### src/rtl/leaf_uplink_arbiter_if.sv
// Groups the four node ingress lanes and the single spine egress lane of the leaf uplink arbiter.
// The slave modport is the arbiter's view; the master modport is the node/spine side.
interface leaf_uplink_arbiter_if #(
    parameter int DWIDTH = 16
);
    logic [4*DWIDTH-1:0] node_in_data;
    logic [3:0]          node_in_valid;
    logic [3:0]          node_in_full;
    logic [DWIDTH-1:0]   spine_out_data;
    logic                spine_out_valid;
    logic                spine_credit_return;
    logic [7:0]          drop_count;

    modport master (
        output node_in_data,
        output node_in_valid,
        output spine_credit_return,
        input  node_in_full,
        input  spine_out_data,
        input  spine_out_valid,
        input  drop_count
    );

    modport slave (
        input  node_in_data,
        input  node_in_valid,
        input  spine_credit_return,
        output node_in_full,
        output spine_out_data,
        output spine_out_valid,
        output drop_count
    );
endinterface

### src/rtl/leaf_uplink_arbiter.sv
// Four-node leaf uplink: per-node ingress FIFOs, credit-gated round-robin onto one spine port.
// Flits are forwarded untouched; overflow on a full FIFO is dropped and counted (saturating).
module leaf_uplink_arbiter #(
    parameter int DWIDTH     = 16,
    parameter int FIFO_DEPTH = 4,
    parameter int CREDITS    = 8
) (
    input  logic                  clk,
    input  logic                  reset,
    leaf_uplink_arbiter_if.slave  bus
);
    localparam int PTR_W  = $clog2(FIFO_DEPTH);
    localparam int CNT_W  = PTR_W + 1;
    localparam int CRED_W = $clog2(CREDITS + 1);
    localparam logic [CNT_W-1:0]  DEPTH_C   = CNT_W'(FIFO_DEPTH);
    localparam logic [CRED_W-1:0] CREDITS_C = CRED_W'(CREDITS);

    function automatic logic [2:0] popcount4(input logic [3:0] v);
        popcount4 = {2'b00, v[0]} + {2'b00, v[1]} + {2'b00, v[2]} + {2'b00, v[3]};
    endfunction

    logic [DWIDTH-1:0] mem_r [4][FIFO_DEPTH];
    logic [PTR_W-1:0]  wr_ptr_r [4];
    logic [PTR_W-1:0]  rd_ptr_r [4];
    logic [CNT_W-1:0]  count_r [4];
    logic [CRED_W-1:0] credit_cnt_r;
    logic [1:0]        last_grant_r;
    logic [3:0]        full_r;
    logic [DWIDTH-1:0] out_data_r;
    logic              out_valid_r;
    logic [7:0]        drop_count_r;

    logic [3:0]        push_s;
    logic [3:0]        drop_s;
    logic [3:0]        pop_s;
    logic [3:0]        nonempty_s;
    logic [CNT_W-1:0]  count_next_s [4];
    logic              grant_s;
    logic [1:0]        grant_idx_s;
    logic [1:0]        rr_idx_s;
    logic [8:0]        drop_sum_s;

    // Full is judged on the registered count, so a same-cycle pop never rescues an arriving flit.
    always_comb begin
        for (int i = 0; i < 4; i++) begin
            nonempty_s[i]   = (count_r[i] != {CNT_W{1'b0}});
            push_s[i]       = bus.node_in_valid[i] && (count_r[i] != DEPTH_C);
            drop_s[i]       = bus.node_in_valid[i] && (count_r[i] == DEPTH_C);
            pop_s[i]        = grant_s && (grant_idx_s == 2'(i));
            count_next_s[i] = count_r[i] + CNT_W'(push_s[i]) - CNT_W'(pop_s[i]);
        end
        drop_sum_s = {1'b0, drop_count_r} + {6'd0, popcount4(drop_s)};
    end

    // Round-robin pick: offsets scanned from far to near so the nearest successor of last_grant wins.
    always_comb begin
        grant_idx_s = 2'd0;
        rr_idx_s    = 2'd0;
        for (int k = 4; k >= 1; k--) begin
            rr_idx_s    = last_grant_r + 2'(k);
            grant_idx_s = nonempty_s[rr_idx_s] ? rr_idx_s : grant_idx_s;
        end
        grant_s = (|nonempty_s) && (credit_cnt_r != {CRED_W{1'b0}});
    end

    // Flit storage; slots are only read inside their valid window, so they carry no reset.
    always_ff @(posedge clk) begin
        for (int i = 0; i < 4; i++) begin
            if (push_s[i]) begin
                mem_r[i][wr_ptr_r[i]] <= bus.node_in_data[i*DWIDTH +: DWIDTH];
            end
        end
    end

    // FIFO pointers, occupancy and the registered full flags.
    always_ff @(posedge clk or posedge reset) begin
        if (reset) begin
            for (int i = 0; i < 4; i++) begin
                wr_ptr_r[i] <= {PTR_W{1'b0}};
                rd_ptr_r[i] <= {PTR_W{1'b0}};
                count_r[i]  <= {CNT_W{1'b0}};
            end
            full_r <= 4'b0000;
        end else begin
            for (int i = 0; i < 4; i++) begin
                if (push_s[i]) begin
                    wr_ptr_r[i] <= wr_ptr_r[i] + PTR_W'(1);
                end
                if (pop_s[i]) begin
                    rd_ptr_r[i] <= rd_ptr_r[i] + PTR_W'(1);
                end
                count_r[i] <= count_next_s[i];
                full_r[i]  <= (count_next_s[i] == DEPTH_C);
            end
        end
    end

    // Spine output register, grant pointer, credit counter and drop statistics.
    always_ff @(posedge clk or posedge reset) begin
        if (reset) begin
            out_data_r   <= {DWIDTH{1'b0}};
            out_valid_r  <= 1'b0;
            last_grant_r <= 2'd3;
            credit_cnt_r <= CREDITS_C;
            drop_count_r <= 8'd0;
        end else begin
            if (grant_s) begin
                out_data_r   <= mem_r[grant_idx_s][rd_ptr_r[grant_idx_s]];
                out_valid_r  <= 1'b1;
                last_grant_r <= grant_idx_s;
            end else begin
                out_valid_r  <= 1'b0;
            end

            // A return arriving while already at the full allotment is discarded.
            case ({grant_s, bus.spine_credit_return})
                2'b10:   credit_cnt_r <= credit_cnt_r - CRED_W'(1);
                2'b01:   credit_cnt_r <= (credit_cnt_r == CREDITS_C) ? credit_cnt_r
                                                                     : credit_cnt_r + CRED_W'(1);
                default: credit_cnt_r <= credit_cnt_r;
            endcase

            drop_count_r <= (drop_sum_s > 9'd255) ? 8'hFF : drop_sum_s[7:0];
        end
    end

    assign bus.node_in_full    = full_r;
    assign bus.spine_out_data  = out_data_r;
    assign bus.spine_out_valid = out_valid_r;
    assign bus.drop_count      = drop_count_r;
endmodule

### src/flat_wrapper.sv
// flat-port wrapper written by rule: the top's interface ports become plain ports
module leaf_uplink_arbiter_flat 
#(
    parameter int DWIDTH     = 16,
    parameter int FIFO_DEPTH = 4,
    parameter int CREDITS    = 8
)
  (clk, reset, bus_node_in_data, bus_node_in_valid, bus_spine_credit_return, bus_node_in_full, bus_spine_out_data, bus_spine_out_valid, bus_drop_count);
  leaf_uplink_arbiter_if #(.DWIDTH(DWIDTH)) bus_i ();
  input  logic clk;
  input  logic reset;
  input wire logic [$bits(bus_i.node_in_data)-1:0] bus_node_in_data;
  input wire logic [$bits(bus_i.node_in_valid)-1:0] bus_node_in_valid;
  input wire logic [$bits(bus_i.spine_credit_return)-1:0] bus_spine_credit_return;
  output wire logic [$bits(bus_i.node_in_full)-1:0] bus_node_in_full;
  output wire logic [$bits(bus_i.spine_out_data)-1:0] bus_spine_out_data;
  output wire logic [$bits(bus_i.spine_out_valid)-1:0] bus_spine_out_valid;
  output wire logic [$bits(bus_i.drop_count)-1:0] bus_drop_count;
  assign bus_i.node_in_data = bus_node_in_data;
  assign bus_i.node_in_valid = bus_node_in_valid;
  assign bus_i.spine_credit_return = bus_spine_credit_return;
  assign bus_node_in_full = bus_i.node_in_full;
  assign bus_spine_out_data = bus_i.spine_out_data;
  assign bus_spine_out_valid = bus_i.spine_out_valid;
  assign bus_drop_count = bus_i.drop_count;
  leaf_uplink_arbiter #(.DWIDTH(DWIDTH), .FIFO_DEPTH(FIFO_DEPTH), .CREDITS(CREDITS)) u_core (.clk(clk), .reset(reset), .bus(bus_i));
endmodule
### config.mk
export PLATFORM = asap7
export DESIGN_NAME = leaf_uplink_arbiter_flat
export DESIGN_NICKNAME = d
export VERILOG_FILES = /design/src/rtl/leaf_uplink_arbiter_if.sv /design/src/rtl/leaf_uplink_arbiter.sv /design/src/flat_wrapper.sv
export SDC_FILE = /design/constraint.sdc
export NUM_CORES = 1
export LEC_CHECK = 0
export BUFFER_PORTS_ARGS = -buffer_cell BUFx2_ASAP7_75t_R
export CORE_ASPECT_RATIO = 0.8
export CORE_MARGIN = 1
export CORE_UTILIZATION = 30
export CORNER = WC
export DETAILED_ROUTE_END_ITERATION = 7
export PLACE_DENSITY_LB_ADDON = 0.12
export SKIP_CTS_REPAIR_TIMING = 1
export SYNTH_ARGS = -nofsm -noshare
export SYNTH_HDL_FRONTEND = slang
export SYNTH_SLANG_ARGS = --single-unit
### constraint.sdc
# times in ps, capacitances in fF
create_clock -name clk -period 840 [get_ports clk]
set_input_delay 168 -clock clk [delete_from_list [all_inputs] [get_ports clk]]
set_output_delay 168 -clock clk [all_outputs]
set_load 0.5 [all_outputs]
[After elaboration in Yosys (flattened, before gate mapping)]
Memories as Yosys holds them, arrays and structs flattened.
Index checks and enable logic that the tools add are counted.
W data, S select, Z words.
Cells by class
  bitwise operators: 6
  add/subtract/negate cells: 25
  equal/unequal tests: 19
  reduce and logical (&&, ||, !) cells: 26
  order comparisons: 15
  muxes and demuxes: 38
Operator list (number)
  $mux W64: 4
  $demux W16 S2: 4
  $mux W16: 6
  $bmux W16 S2: 1
  $eq A3 B3 Y1 const B: 8
  $add A2 B1 Y2 const B: 9
  $add A3 B1 Y3: 6
  $ge A3 B3 Y1 const B: 6
  $not A2 Y3: 6
  $logic_and A1 B1 Y1: 17
  $lt A2 B3 Y1 const B: 4
  $lt A3 B1 Y1 const B: 4
  $mux W2: 6
  $ne A3 B3 Y1 const B: 4
  $reduce_bool A3 Y1: 4
  $sub A3 B1 Y3: 4
  $add A8 B3 Y9: 1
  $gt A9 B8 Y1 const B: 1
  $mux W1: 9
  $bmux W1 S2: 4
  $mux W8: 1
  $pmux W4 S2: 1
  $eq A2 B2 Y1 const B: 3
  $add A2 B2 Y2 const B: 2
  13 further kinds: 14
Storage, ports and cells
  logic and storage cells: 148
  memories kept: 1
  flip-flop bits (word level): 63
  RAM bits: 256
Memories
  u_core.mem_r: depth 4, width 64, read ports 1, clocked after memory_dff 0, write ports 4, line leaf_uplink_arbiter.sv:22  | logic [DWIDTH-1:0] mem_r [4][FIFO_DEPTH];

[Longest topological paths before layout]
Gate-level depths: netlist of run 1.
  depth in word-level cells: 15
  depth in mapped cells: 13

[Worst setup path before layout of run 1]
No wires, ideal clock.
  path type: in2reg
  start point: input bus_node_in_valid[0]
  end point: register u_core.drop_count_r[3], in the netlist u_core.bus.drop_count[3]
  path buffers: 1
  library setup time: 33.8 ps
  slack: 65.5 ps
  arrival: 740.7 ps
  cell stages on the path: 11
  cell sequence: AND4x1 XOR2x2 FAx1 OR2x2 BUFx2 FAx1 FAx1 OR3x1 OR3x1 NOR2x1 OR2x2
Between the ends
  word-level cells in the longest chain between the ends: 7
Ends and longest elaborated chain
  start, declared: line flat_wrapper.sv:13  | input wire logic [$bits(bus_i.node_in_valid)-1:0] bus_node_in_valid;
  $logic_and A1 B1 Y1 (*): line leaf_uplink_arbiter.sv:48  | drop_s[i] = bus.node_in_valid[i] && (count_r[i] == DEPTH_C);
  $add A1 B1 Y2 (*): line leaf_uplink_arbiter.sv:19  | popcount4 = {2'b00, v[0]} + {2'b00, v[1]} + {2'b00, v[2]} + {2'b00, v[3]};
  $add A3 B1 Y3 (*) (2 in series): line leaf_uplink_arbiter.sv:19
  $add A8 B3 Y9 (*): line leaf_uplink_arbiter.sv:52  | drop_sum_s = {1'b0, drop_count_r} + {6'd0, popcount4(drop_s)};
  $gt A9 B8 Y1: line leaf_uplink_arbiter.sv:123  | drop_count_r <= (drop_sum_s > 9'd255) ? 8'hFF : drop_sum_s[7:0];
  $mux W8 (*): line leaf_uplink_arbiter.sv:123
  end signal, assigned: line leaf_uplink_arbiter.sv:123
  end, declared: line leaf_uplink_arbiter.sv:31  | logic [7:0] drop_count_r;
Every way passes the cells marked *; elsewhere a longest branch is shown, timed or not.
A chain may end at the register's enable or synchronous reset.

[Worst setup path in the final report of run 1]
  start point: register u_core.count_r[1] (netlist name)
  end point: register u_core.out_data_r[6], in the netlist u_core.bus.spine_out_data[6]
Between the ends
  word-level cells in the longest chain between the ends: 15
  elaborated cells between the ends (all ways): 24
  those cells by class: mux: 18; bitwise: 2; reduce/logical: 3; memory: 1
Ends and longest elaborated chain
  start, declared: line leaf_uplink_arbiter.sv:25  | logic [CNT_W-1:0] count_r [4];
  start signal, assigned by index: line leaf_uplink_arbiter.sv:81  | count_r[i] <= {CNT_W{1'b0}};
  start signal, assigned by index: line leaf_uplink_arbiter.sv:92  | count_r[i] <= count_next_s[i];
  $reduce_bool A3 Y1 (*): line leaf_uplink_arbiter.sv:46  | nonempty_s[i] = (count_r[i] != {CNT_W{1'b0}});
  $bmux W1 S2: line leaf_uplink_arbiter.sv:61  | grant_idx_s = nonempty_s[rr_idx_s] ? rr_idx_s : grant_idx_s;
  $mux W1 (not written as such): line leaf_uplink_arbiter.sv:61
  $mux W2 (4 in series): line leaf_uplink_arbiter.sv:61
  $not A2 Y3 (not written as such): line leaf_uplink_arbiter.sv:108  | out_data_r <= mem_r[grant_idx_s][rd_ptr_r[grant_idx_s]];
  $bmux W2 S2: line leaf_uplink_arbiter.sv:108
  $mux W2 (not written as such) (2 in series): line leaf_uplink_arbiter.sv:108
  $not A2 Y3 (not written as such): line leaf_uplink_arbiter.sv:108
  $bmux W16 S2: line leaf_uplink_arbiter.sv:108
  $mux W16 (not written as such) (2 in series): line leaf_uplink_arbiter.sv:108
  end signal, assigned: line leaf_uplink_arbiter.sv:101  | out_data_r <= {DWIDTH{1'b0}};
  end signal, assigned: line leaf_uplink_arbiter.sv:108
  end, declared: line leaf_uplink_arbiter.sv:29  | logic [DWIDTH-1:0] out_data_r;
Every way passes the cells marked *; elsewhere a longest branch is shown, timed or not. The select of a mux whose other input is x is not followed.

==> results of run 1 <==
-- area by class of cell --
cell class	instances	area, sq um
inverter	56	2.48
tie	63	2.76
multi-input combinational	1036	107
sequential	319	98.5
timing repair buffer	136	10.6
tap	221	6.44
clock buffer	27	7.04
clock inverter	9	1.34
fill	3377	478
-- stage by stage --
step | cell area (sq um) | std cells | util, % | setup WS [ps]
2_1_floorplan | 220 | 1595 | - | 65.5
3_3_place_gp | 228 | 1831 | 31.9 | 29.8
3_5_place_dp | 228 | 1831 | 31.9 | 27.4
4_1_cts | 237 | 1867 | 33.1 | 54.7
5_1_grt | 237 | 1867 | 33.1 | 10.7
6_report | 237 | 1867 | 33.1 | 54.2
-- worst max-delay path, stage by stage (launching register included) --
cell and delay, ps:
DFFASRHQNx1_ASAP7_75t_R 138, NAND3x2_ASAP7_75t_R 58, AOI221x1_ASAP7_75t_R 73, OAI21x1_ASAP7_75t_R 72
BUFx2_ASAP7_75t_R 129, AOI211x1_ASAP7_75t_R 64, AO21x1_ASAP7_75t_R 51, NOR2x1_ASAP7_75t_R 17
BUFx2_ASAP7_75t_R 88, AOI221x1_ASAP7_75t_R 60
-- cell families after synthesis --
kind of cell	after synthesis	share of synthesized area, %
compound gates	566	28.5
simple gates	430	17.7
flops	319	45.3
buf+inv	177	5.40
xor+xnor	31	2.28
fa+ha+maj	9	0.844
other cells	1	0.0201
-- state kept, by name (all words and copies together) (netlist names) --
| name | cells |
|---|---|
| u_core.bus.drop_count | 8 |
| u_core.bus.node_in_full | 4 |
| u_core.bus.spine_out_data | 16 |
| u_core.bus.spine_out_valid | 1 |
| u_core.count_r | 12 |
| u_core.credit_cnt_r | 4 |
| u_core.last_grant_r | 2 |
| u_core.mem_r | 256 |
| u_core.rd_ptr_r | 8 |
| u_core.wr_ptr_r | 8 |
-- metal layers --
layer  vias to the layer above  track usage (%)  wire, um
M3                         471             15.6      2600
M6                           0                0         0
M4                          98             1.26       219
M2                        8019             18.1      2370
M1                        5411                -         -
M7                           -                0         0
M5                           0             1.31       148
-- worst max-delay path by stage --
stage | endpoint | slack, ps | depth (start not counted) | start
finish | u_core.bus.spine_out_data[6] | 54 | 9 | u_core.count_r[1]
global route | u_core.bus.spine_out_data[9] | 11 | 9 | u_core.count_r[1]
CTS | u_core.bus.spine_out_data[5] | 55 | 9 | u_core.count_r[1]
detailed placement | u_core.bus.drop_count[3] | 27 | 13 | bus_node_in_valid[0]
global placement | u_core.bus.drop_count[3] | 30 | 13 | bus_node_in_valid[0]
floorplan | u_core.bus.drop_count[3] | 66 | 11 | bus_node_in_valid[0]
-- cell usage after synthesis (9+ instances only) --
cell	count	area, sq um
OA21x2_ASAP7_75t_R	11	1.12
AND3x1_ASAP7_75t_R	27	2.36
INVx1_ASAP7_75t_R	56	2.45
BUFx2_ASAP7_75t_R	105	7.65
AO221x1_ASAP7_75t_R	64	9.33
DFFHQNx1_ASAP7_75t_R	256	74.6
NAND2x1_ASAP7_75t_R	18	1.57
NOR2x1_ASAP7_75t_R	268	23.4
AND2x2_ASAP7_75t_R	88	7.70
FAx1_ASAP7_75t_R	9	1.84
DFFASRHQNx1_ASAP7_75t_R	63	23.9
AO21x1_ASAP7_75t_R	393	34.4
XNOR2x2_ASAP7_75t_R	25	4.01
OA211x2_ASAP7_75t_R	37	4.32
BUFx3_ASAP7_75t_R	10	0.875
AO31x2_ASAP7_75t_R	32	7.46
AOI221x1_ASAP7_75t_R	19	3.88
==> insert_results.sql, run 1 <==
INSERT INTO impl_metrics (metric_group, metric, value, unit) VALUES
('run_status', 'result_of_the_run', 'finished clean', ''),
('global_route', 'first_global_vias', '12800', ''),
('sta', 'final.hold.worst_slack', '69.8', 'ps'),
('worst_hold_path', 'min_delay_worst_endpoint', 'u_core.mem_r[1][58]', ''),
('sta', 'final_period_minus_worst_setup_slack', '786', 'ps'),
('setup_path', 'setup.reg_to_reg.worst_slack', '54', 'ps'),
('sta', 'achievable-frequency', '1270', 'MHz'),
('setup_path', 'critical_path.reg2reg.startpoint', 'u_core.count_r[1]', ''),
('setup_path', 'critical_path_endpoint_category', 'flop', ''),
('synthesis', 'proportion_of_synthesized_chip_area_in_sequential_cells', '45.3', '%'),
('detailed_routing', 'remaining_drc_errors', '0', ''),
('sta', 'finalHoldViolations', '0', ''),
('setup_path', 'crit_fanout', '37', ''),
('detailed_routing', 'drt_pre_antenna_iters', '5', ''),
('sta', 'final-setup-viol-count', '0', ''),
('sta', 'max-slew-margin-rel', '12.8', '%'),
('floorplanning', 'floorplan.initialDensity', '30.5', '%'),
('synthesis', 'synth_warn', '1', ''),
('setup_path', 'regToRegEndpoint', 'u_core.bus.spine_out_data[6]', ''),
('synthesis', 'ys_types', '35', ''),
('global_route', 'global_route.usage.total', '7.50', '%'),
('floorplanning', 'die_x', '32.1', 'um'),
('detailed_routing', 'antenna_left', '0', ''),
('clocking', 'maximum_root_to_sink_buffer_count', '3', ''),
('floorplanning', 'std_cell_rows', '88', ''),
('cells_and_area', 'mostFrequentLayoutCells', 'AO21x1_ASAP7_75t_R, NOR2x1_ASAP7_75t_R, DFFHQNx1_ASAP7_75t_R, BUFx2_ASAP7_75t_R, AND2x2_ASAP7_75t_R', ''),
('setup_path', 'crit_required', '952', 'ps'),
('clocking', 'numCtsBuffers', '20', ''),
('synthesis', 'synth.ff_latch_count', '319', ''),
('detailed_routing', 'wirelength', '5.33', 'mm'),
('detailed_routing', 'first_iteration_detailed_routing_drc_count', '315', ''),
('clocking', 'clk-insertion-delay-late', '134', 'ps'),
('clocking', 'worst_setup_hold_path_clk_slew', '25', 'ps'),
('synthesis', 'syn_area', '218', 'sq um'),
('cells_and_area', 'area_growth_syn_to_layout', '8.64', '%'),
('detailed_routing', 'routed_via_density', '7.50', ''),
('sta', 'timing_worst_slew_pin_value', '279', 'ps'),
('global_route', 'grt_max_degree', '97', ''),
('worst_hold_path', 'hold_path.class', 'input pin to flop', ''),
('detailed_routing', 'vias', '14000', ''),
('sta', 'slew_violations', '0', ''),
('clocking', 'cts.sink_count', '319', ''),
('cells_and_area', 'layout.cells.most_common', 'AO21x1_ASAP7_75t_R', ''),
('worst_hold_path', 'min_from', 'bus_node_in_data[26]', ''),
('setup_path', 'critical_setup_path_kind', 'flop to flop', ''),
('detailed_routing', 'drt-wirelength-per-cell', '2.86', 'um'),
('flow_run', 'maxCapViolations', '0', ''),
('synthesis', 'postSynth.topFlopCell', 'DFFHQNx1_ASAP7_75t_R', ''),
('worst_hold_path', 'cell_depth_of_the_worst_min_delay_path', '2', ''),
('placed_design', 'hpwlAfterDp', '3.63', 'mm'),
('floorplanning', 'floorplan.die_area', '838', 'sq um'),
('sta', 'setup-tns-final', '0', 'ps'),
('sta', 'fin_crit_sh', '93.5', '%'),
('floorplanning', 'die_height', '26.1', 'um'),
('setup_path', 'crit_path_start_kind', 'flop', ''),
('synthesis', 'syn_area_per_cell', '0.142', 'sq um'),
('sta', 'skew', '15.5', 'ps'),
('clocking', 'clock_tree.htree_level_count', '1', ''),
('floorplanning', 'core_region_area', '715', 'sq um'),
('synthesis', 'postSynthCellCount', '1533', ''),
('placed_design', 'globalplace.congestion', '0.553', ''),
('setup_path', 'reg2reg_depth', '9', ''),
('setup_path', 'worstPathArrival', '897', 'ps'),
('cells_and_area', 'drive_above_1_share', '23.3', '%'),
('clocking', 'clock_tree_from_tritoncts', 'done', ''),
('floorplanning', 'num_io_pins', '100', ''),
('clocking', 'cts-root-buf', 'BUFx8_ASAP7_75t_R', ''),
('synthesis', 'async_flop_share', '19.7', '%'),
('global_route', 'grt_pass1_wl', '7.79', 'mm'),
('cells_and_area', 'finalNetCount', '1712', ''),
('cells_and_area', 'antenna_cells', '0', ''),
('placed_design', 'buffer_ports.inserted', '99', ''),
('global_route', 'grt_overflow_total', '0', ''),
('sta', 'grt_setup_unrepaired', 'false', '');
Power of run 1 is not shown: default switching activity piles up to over one toggle a cycle in this logic, so the estimate is an artifact.
==> run 2: changes to the inputs <==
- CTS_BUF_LIST: not set -> BUFx2_ASAP7_75t_R BUFx4_ASAP7_75t_R BUFx8_ASAP7_75t_R
==> run 2 against run 1 <==
Register-to-register slack about the same. Die area unchanged. Via count increased by 1.2%. Clock-buffer cell count increased by 34. Core utilization increased by 0.18 points. First-iteration DRC count increased by 17%. Final cell count increased by 1.7%. Critical path depth unchanged. Worst hold slack improved by 16 ps. Global-route usage increased by 0.16 points. Setup slack got worse by 0.50 ps. Largest cell class unchanged.
==> insert_results.sql, run 2 (same netlist as run 1, synthesis figures left out) <==
INSERT INTO impl_metrics (metric_group, metric, value, unit) VALUES
('sta', 'finalHoldViolations', '0', ''),
('cells_and_area', 'mostFrequentLayoutCells', 'AO21x1_ASAP7_75t_R, NOR2x1_ASAP7_75t_R, DFFHQNx1_ASAP7_75t_R, BUFx2_ASAP7_75t_R, AND2x2_ASAP7_75t_R', ''),
('detailed_routing', 'antenna_left', '0', ''),
('worst_hold_path', 'cell_depth_of_the_worst_min_delay_path', '2', ''),
('global_route', 'global_route.usage.total', '7.66', '%'),
('worst_hold_path', 'min_from', 'bus_node_in_data[11]', ''),
('cells_and_area', 'largest_register_ff_count', '256', ''),
('sta', 'setup-tns-final', '0', 'ps'),
('floorplanning', 'die_height', '26.1', 'um'),
('setup_path', 'reg2reg_depth', '9', ''),
('sta', 'timing_worst_slew_pin_value', '274', 'ps'),
('detailed_routing', 'remaining_drc_errors', '0', ''),
('clocking', 'clock_tree.htree_level_count', '2', ''),
('setup_path', 'crit_fanout', '37', ''),
('setup_path', 'crit_required', '942', 'ps'),
('cells_and_area', 'finalNetCount', '1733', ''),
('setup_path', 'worstPathArrival', '889', 'ps'),
('clocking', 'worst_setup_hold_path_clk_slew', '22', 'ps'),
('clocking', 'cts.sink_count', '319', ''),
('setup_path', 'critical_path.reg2reg.startpoint', 'u_core.count_r[1]', ''),
('floorplanning', 'core_region_area', '715', 'sq um'),
('worst_hold_path', 'hold_path.class', 'input pin to flop', ''),
('sta', 'final_period_minus_worst_setup_slack', '786', 'ps'),
('setup_path', 'crit_path_start_kind', 'flop', ''),
('setup_path', 'critPathBufInv', '2', ''),
('cells_and_area', 'antenna_cells', '0', ''),
('sta', 'slew_violations', '0', ''),
('sta', 'skew', '7.87', 'ps'),
('placed_design', 'globalplace.congestion', '0.553', ''),
('cells_and_area', 'area_growth_syn_to_layout', '9.25', '%'),
('placed_design', 'hpwlAfterDp', '3.63', 'mm'),
('global_route', 'grt_overflow_total', '0', ''),
('setup_path', 'regToRegEndpoint', 'u_core.bus.spine_out_data[7]', ''),
('setup_path', 'crit_chain', 'NAND3x2 -> AOI221x1 -> OAI21x1 -> BUFx2 -> AOI211x1 -> AO21x1 -> NOR2x1 -> BUFx2 -> AOI221x1', ''),
('floorplanning', 'floorplan.die_area', '838', 'sq um'),
('setup_path', 'slowest_delay', '138', 'ps'),
('sta', 'final-setup-viol-count', '0', ''),
('placed_design', 'buffer_ports.inserted', '99', ''),
('floorplanning', 'die_x', '32.1', 'um'),
('detailed_routing', 'drt-wirelength-per-cell', '2.85', 'um'),
('detailed_routing', 'vias', '14200', ''),
('flow_run', 'maxCapViolations', '0', ''),
('setup_path', 'setup.reg_to_reg.worst_slack', '54', 'ps'),
('detailed_routing', 'first_iteration_detailed_routing_drc_count', '368', ''),
('cells_and_area', 'n_fill_cell', '3387', ''),
('clocking', 'clock_tree_from_tritoncts', 'done', ''),
('floorplanning', 'floorplan.initialDensity', '30.5', '%'),
('setup_path', 'critical_path_endpoint_category', 'flop', ''),
('clocking', 'clk-insertion-delay-late', '122', 'ps'),
('sta', 'fin_crit_sh', '93.6', '%'),
('setup_path', 'cpLargestDelayFamily', 'compound AO/OA/AOI/OAI gates', ''),
('worst_hold_path', 'min_delay_worst_endpoint', 'u_core.mem_r[0][59]', ''),
('cells_and_area', 'drive_above_1_share', '24.6', '%'),
('run_status', 'result_of_the_run', 'finished clean', ''),
('cells_and_area', 'layout.cells.most_common', 'AO21x1_ASAP7_75t_R', ''),
('setup_path', 'critical_setup_path_kind', 'flop to flop', ''),
('global_route', 'first_global_vias', '13000', ''),
('floorplanning', 'std_cell_rows', '88', ''),
('sta', 'max-slew-margin-rel', '14.4', '%'),
('global_route', 'grt_pass1_wl', '7.90', 'mm'),
('global_route', 'grt_max_degree', '97', ''),
('detailed_routing', 'wirelength', '5.41', 'mm'),
('sta', 'grt_setup_unrepaired', 'false', ''),
('sta', 'achievable-frequency', '1270', 'MHz'),
('clocking', 'numCtsBuffers', '41', ''),
('clocking', 'cts-root-buf', 'BUFx8_ASAP7_75t_R', ''),
('setup_path', 'crit_path_top_delay_cell', 'DFFASRHQNx1_ASAP7_75t_R', ''),
('detailed_routing', 'routed_via_density', '7.46', ''),
('detailed_routing', 'drt_pre_antenna_iters', '5', ''),
('clocking', 'maximum_root_to_sink_buffer_count', '3', ''),
('floorplanning', 'num_io_pins', '100', '');
## run 2: cell types whose count changed in the layout (fill, tap and decap cells not counted), moves of 2 or more
cell,change
BUFx8_ASAP7_75t_R,+44
BUFx16f_ASAP7_75t_R,-17
BUFx2_ASAP7_75t_R,+10
INVx1_ASAP7_75t_R,+3
CKINVDCx11_ASAP7_75t_R,-2
INVx3_ASAP7_75t_R,-2
INVx5_ASAP7_75t_R,-2
## run 2: cell type report
cell class	count	area, sq um	area share [%]
tie cells	63	2.76	1.16
inverters	56	2.48	1.04
clock inverters	7	0.423	0.178
repair buffers	136	10.6	4.44
clock buffers	61	9.27	3.90
well taps	221	6.44	2.71
multi-input cells	1036	107	45.1
flip-flops and latches	319	98.5	41.4
## run 2: worst register-to-register path: cells and delay by family (launching register included)
kind	cells	stage delay, ps
AOI/OAI and AO/OA	5	338
buffers and inverters	2	218
and+or+nand+nor	2	75
DFF	1	138
## run 2: layer usage
layer	wire length (um)	track usage (%)	share of wire (%)	vias to the layer above
M6	0	0	0	0
M1	-	-	-	5464
M5	164	1.75	3.0	0
M3	2600	15.5	48	493
M7	0	0	0	-
M4	270	1.64	5.0	130
M2	2370	18.3	44	8076
## run 2: worst max path at each step
stage	endpoint	cells past startpoint	startpoint
after floorplan	u_core.bus.drop_count[3]	11	bus_node_in_valid[0]
after global placement	u_core.bus.drop_count[3]	13	bus_node_in_valid[0]
after detailed placement	u_core.bus.drop_count[3]	13	bus_node_in_valid[0]
after CTS	u_core.bus.spine_out_data[7]	9	u_core.count_r[1]
after global routing	u_core.bus.spine_out_data[7]	9	u_core.count_r[1]
final	u_core.bus.spine_out_data[7]	9	u_core.count_r[1]
## run 2: stage by stage
| stage | hold WS [ps] | instance area [sq um] | util [%] | worst slack [ps] | cells |
|---|---|---|---|---|---|
| global placement | 100 | 228 | 31.9 | 29.8 | 1831 |
| detailed placement | 99.7 | 228 | 31.9 | 27.4 | 1831 |
| floorplan | 95.5 | 220 | - | 65.5 | 1595 |
| CTS | 78.3 | 238 | 33.3 | 60.6 | 1899 |
| global route | 76.1 | 238 | 33.3 | 14.3 | 1899 |
| finish | 85.7 | 238 | 33.3 | 53.7 | 1899 |
Power of run 2 is left out for the same reason.
==> run 3: changes to the inputs <==
- CORE_UTILIZATION: 30 -> 25
==> run 3 against run 2 <==
Worst hold slack got worse by 25 ps. Critical path type unchanged. Global-route usage decreased by 0.89 points. Maximum frequency rose by 4.8%. Sequential cell count unchanged. Clock skew is 1.2 ps higher. Register-to-register slack better by 36 ps. Final area up 0.75%. Highest routed layer unchanged.
==> insert_results.sql, run 3 (same netlist as run 1, synthesis figures left out) <==
INSERT INTO impl_metrics (metric_group, metric, value, unit) VALUES
('run_status', 'result_of_the_run', 'finished clean', ''),
('worst_hold_path', 'hold_path.class', 'input pin to async pin', ''),
('global_route', 'grt_busiest_layer', 'M2', ''),
('global_route', 'm3_global_route_usage', '13.7', '%'),
('global_route', 'm4_usage', '1.42', '%'),
('sta', 'grt_setup_unrepaired', 'false', ''),
('cells_and_area', 'largest_register_ff_count', '256', ''),
('sta', 'final_period_minus_worst_setup_slack', '750', 'ps'),
('setup_path', 'critical_path.endpoint', 'u_core.bus.node_in_full[3]', ''),
('sta', 'timing_worst_slew_pin_value', '304', 'ps'),
('cells_and_area', 'final_core_util', '27.8', '%'),
('setup_path', 'startpoint', 'u_core.count_r[7]', ''),
('sta', 'finalHoldViolations', '0', ''),
('setup_path', 'critical_setup_path_kind', 'flop to flop', ''),
('placed_design', 'post-place-ws', '59.7', 'ps'),
('cells_and_area', 'antenna_cells', '0', ''),
('detailed_routing', 'remaining_drc_errors', '0', ''),
('detailed_routing', 'drt_pre_antenna_iters', '4', ''),
('floorplanning', 'floorplan.die_area', '994', 'sq um'),
('setup_path', 'crit_fanout', '9', ''),
('cells_and_area', 'drive_above_1_share', '25.0', '%'),
('global_route', 'gr-usage-m2', '15.9', '%'),
('cells_and_area', 'area_growth_syn_to_layout', '10.1', '%'),
('setup_path', 'crit_required', '929', 'ps'),
('floorplanning', 'floorplan.initialDensity', '25.2', '%'),
('global_route', 'global_route.usage.total', '6.76', '%'),
('setup_path', 'setup.reg_to_reg.worst_slack', '90', 'ps'),
('sta', 'final.hold.worst_slack', '61.2', 'ps'),
('cells_and_area', 'finalNetCount', '1732', ''),
('sta', 'setup-tns-final', '0', 'ps'),
('global_route', 'grt_overflow_total', '0', ''),
('clocking', 'clk-insertion-delay-late', '123', 'ps'),
('sta', 'final-setup-viol-count', '0', ''),
('clocking', 'worst_setup_hold_path_clk_slew', '22', 'ps'),
('cells_and_area', 'layout.cells.most_common', 'AO21x1_ASAP7_75t_R', ''),
('cells_and_area', 'mostFrequentLayoutCells', 'AO21x1_ASAP7_75t_R, NOR2x1_ASAP7_75t_R, DFFHQNx1_ASAP7_75t_R, BUFx2_ASAP7_75t_R, AND2x2_ASAP7_75t_R', ''),
('clocking', 'numCtsBuffers', '42', ''),
('sta', 'final_critical_path_setup_slack', '89.9', 'ps'),
('sta', 'achievable-frequency', '1330', 'MHz'),
('clocking', 'cts.sink_count', '319', ''),
('floorplanning', 'std_cell_rows', '97', ''),
('detailed_routing', 'vias', '14200', ''),
('clocking', 'clock_tree.htree_level_count', '2', ''),
('floorplanning', 'die_height', '28.4', 'um'),
('sta', 'slew_violations', '0', ''),
('sta', 'fin_crit_sh', '89.3', '%'),
('global_route', 'grt_max_degree', '88', ''),
('setup_path', 'crit_path_start_kind', 'flop', ''),
('setup_path', 'worstPathArrival', '839', 'ps'),
('detailed_routing', 'antenna_left', '0', ''),
('setup_path', 'critical_path_endpoint_category', 'flop', ''),
('clocking', 'cts-root-buf', 'BUFx8_ASAP7_75t_R', ''),
('setup_path', 'critical_path.reg2reg.startpoint', 'u_core.count_r[7]', ''),
('setup_path', 'reg2reg_depth', '11', ''),
('detailed_routing', 'drt-wirelength-per-cell', '2.94', 'um'),
('clocking', 'clock_tree_from_tritoncts', 'done', ''),
('placed_design', 'buffer_ports.inserted', '99', ''),
('global_route', 'first_global_vias', '13100', ''),
('setup_path', 'regToRegEndpoint', 'u_core.bus.node_in_full[3]', ''),
('flow_run', 'maxCapViolations', '0', ''),
('detailed_routing', 'routed_via_density', '7.38', ''),
('detailed_routing', 'first_iteration_detailed_routing_drc_count', '355', ''),
('floorplanning', 'num_io_pins', '100', ''),
('clocking', 'maximum_root_to_sink_buffer_count', '3', ''),
('floorplanning', 'core_region_area', '863', 'sq um'),
('floorplanning', 'die_x', '35.0', 'um'),
('global_route', 'grt_pass1_wl', '8.19', 'mm'),
('placed_design', 'hpwlAfterDp', '3.81', 'mm'),
('sta', 'skew', '9.03', 'ps'),
('sta', 'max-slew-margin-rel', '4.87', '%'),
('placed_design', 'globalplace.congestion', '0.538', ''),
('detailed_routing', 'wirelength', '5.66', 'mm');
-- run 3: cell count changes in the layout (fill, tap and decap cells not counted), sizes merged --
| cell | delta |
|---|---|
| INV | +6 |
| BUF | +1 |
-- run 3: worst min-delay path by stage --
stage          cells after the start                      from                         end
2_1_floorplan                      1  u_core.bus.drop_count[7]    u_core.bus.drop_count[2]
3_3_place_gp                       1  u_core.bus.drop_count[7]    u_core.bus.drop_count[2]
3_5_place_dp                       1  u_core.bus.drop_count[7]    u_core.bus.drop_count[2]
4_1_cts                            2                     reset  u_core.bus.node_in_full[2]
5_1_grt                            2                     reset  u_core.bus.node_in_full[2]
6_report                           2                     reset  u_core.bus.node_in_full[2]
-- run 3: metrics by stage --
stage          area, sq um  std cells
2_1_floorplan          220       1595
3_3_place_gp           229       1851
3_5_place_dp           229       1851
4_1_cts                240       1928
5_1_grt                240       1928
6_report               240       1928
-- run 3: worst max-delay path: stages, from the launching register on --
cell and delay [ps]:
DFFASRHQNx1_ASAP7_75t_R 139, NAND3x2_ASAP7_75t_R 51, AOI221x1_ASAP7_75t_R 74, OAI21x1_ASAP7_75t_R 97
AND3x1_ASAP7_75t_R 73, XNOR2x2_ASAP7_75t_R 64, AND2x2_ASAP7_75t_R 35, FAx1_ASAP7_75t_R 35
XNOR2x2_ASAP7_75t_R 66, XNOR2x2_ASAP7_75t_R 47, NAND2x1_ASAP7_75t_R 16, NOR2x1_ASAP7_75t_R 17
-- run 3: layout make-up --
class / instances / area (sq um)
Sequential cell: 319 / 98.5
Multi-Input combinational cell: 1036 / 107
Clock inverter: 13 / 0.875
Tie cell: 63 / 2.76
Inverter: 56 / 2.48
Timing Repair Buffer: 134 / 10.5
Clock buffer: 64 / 10.0
Fill cell: 3887 / 623
Tap cell: 243 / 7.09
-- run 3: metal layers --
metal	part of all wire, %	routed length [um]
M2	44	2470
M5	3.7	211
M7	0	0
M6	0	0
M3	48	2730
M4	4.5	252
Power of run 3 is left out for the same reason.
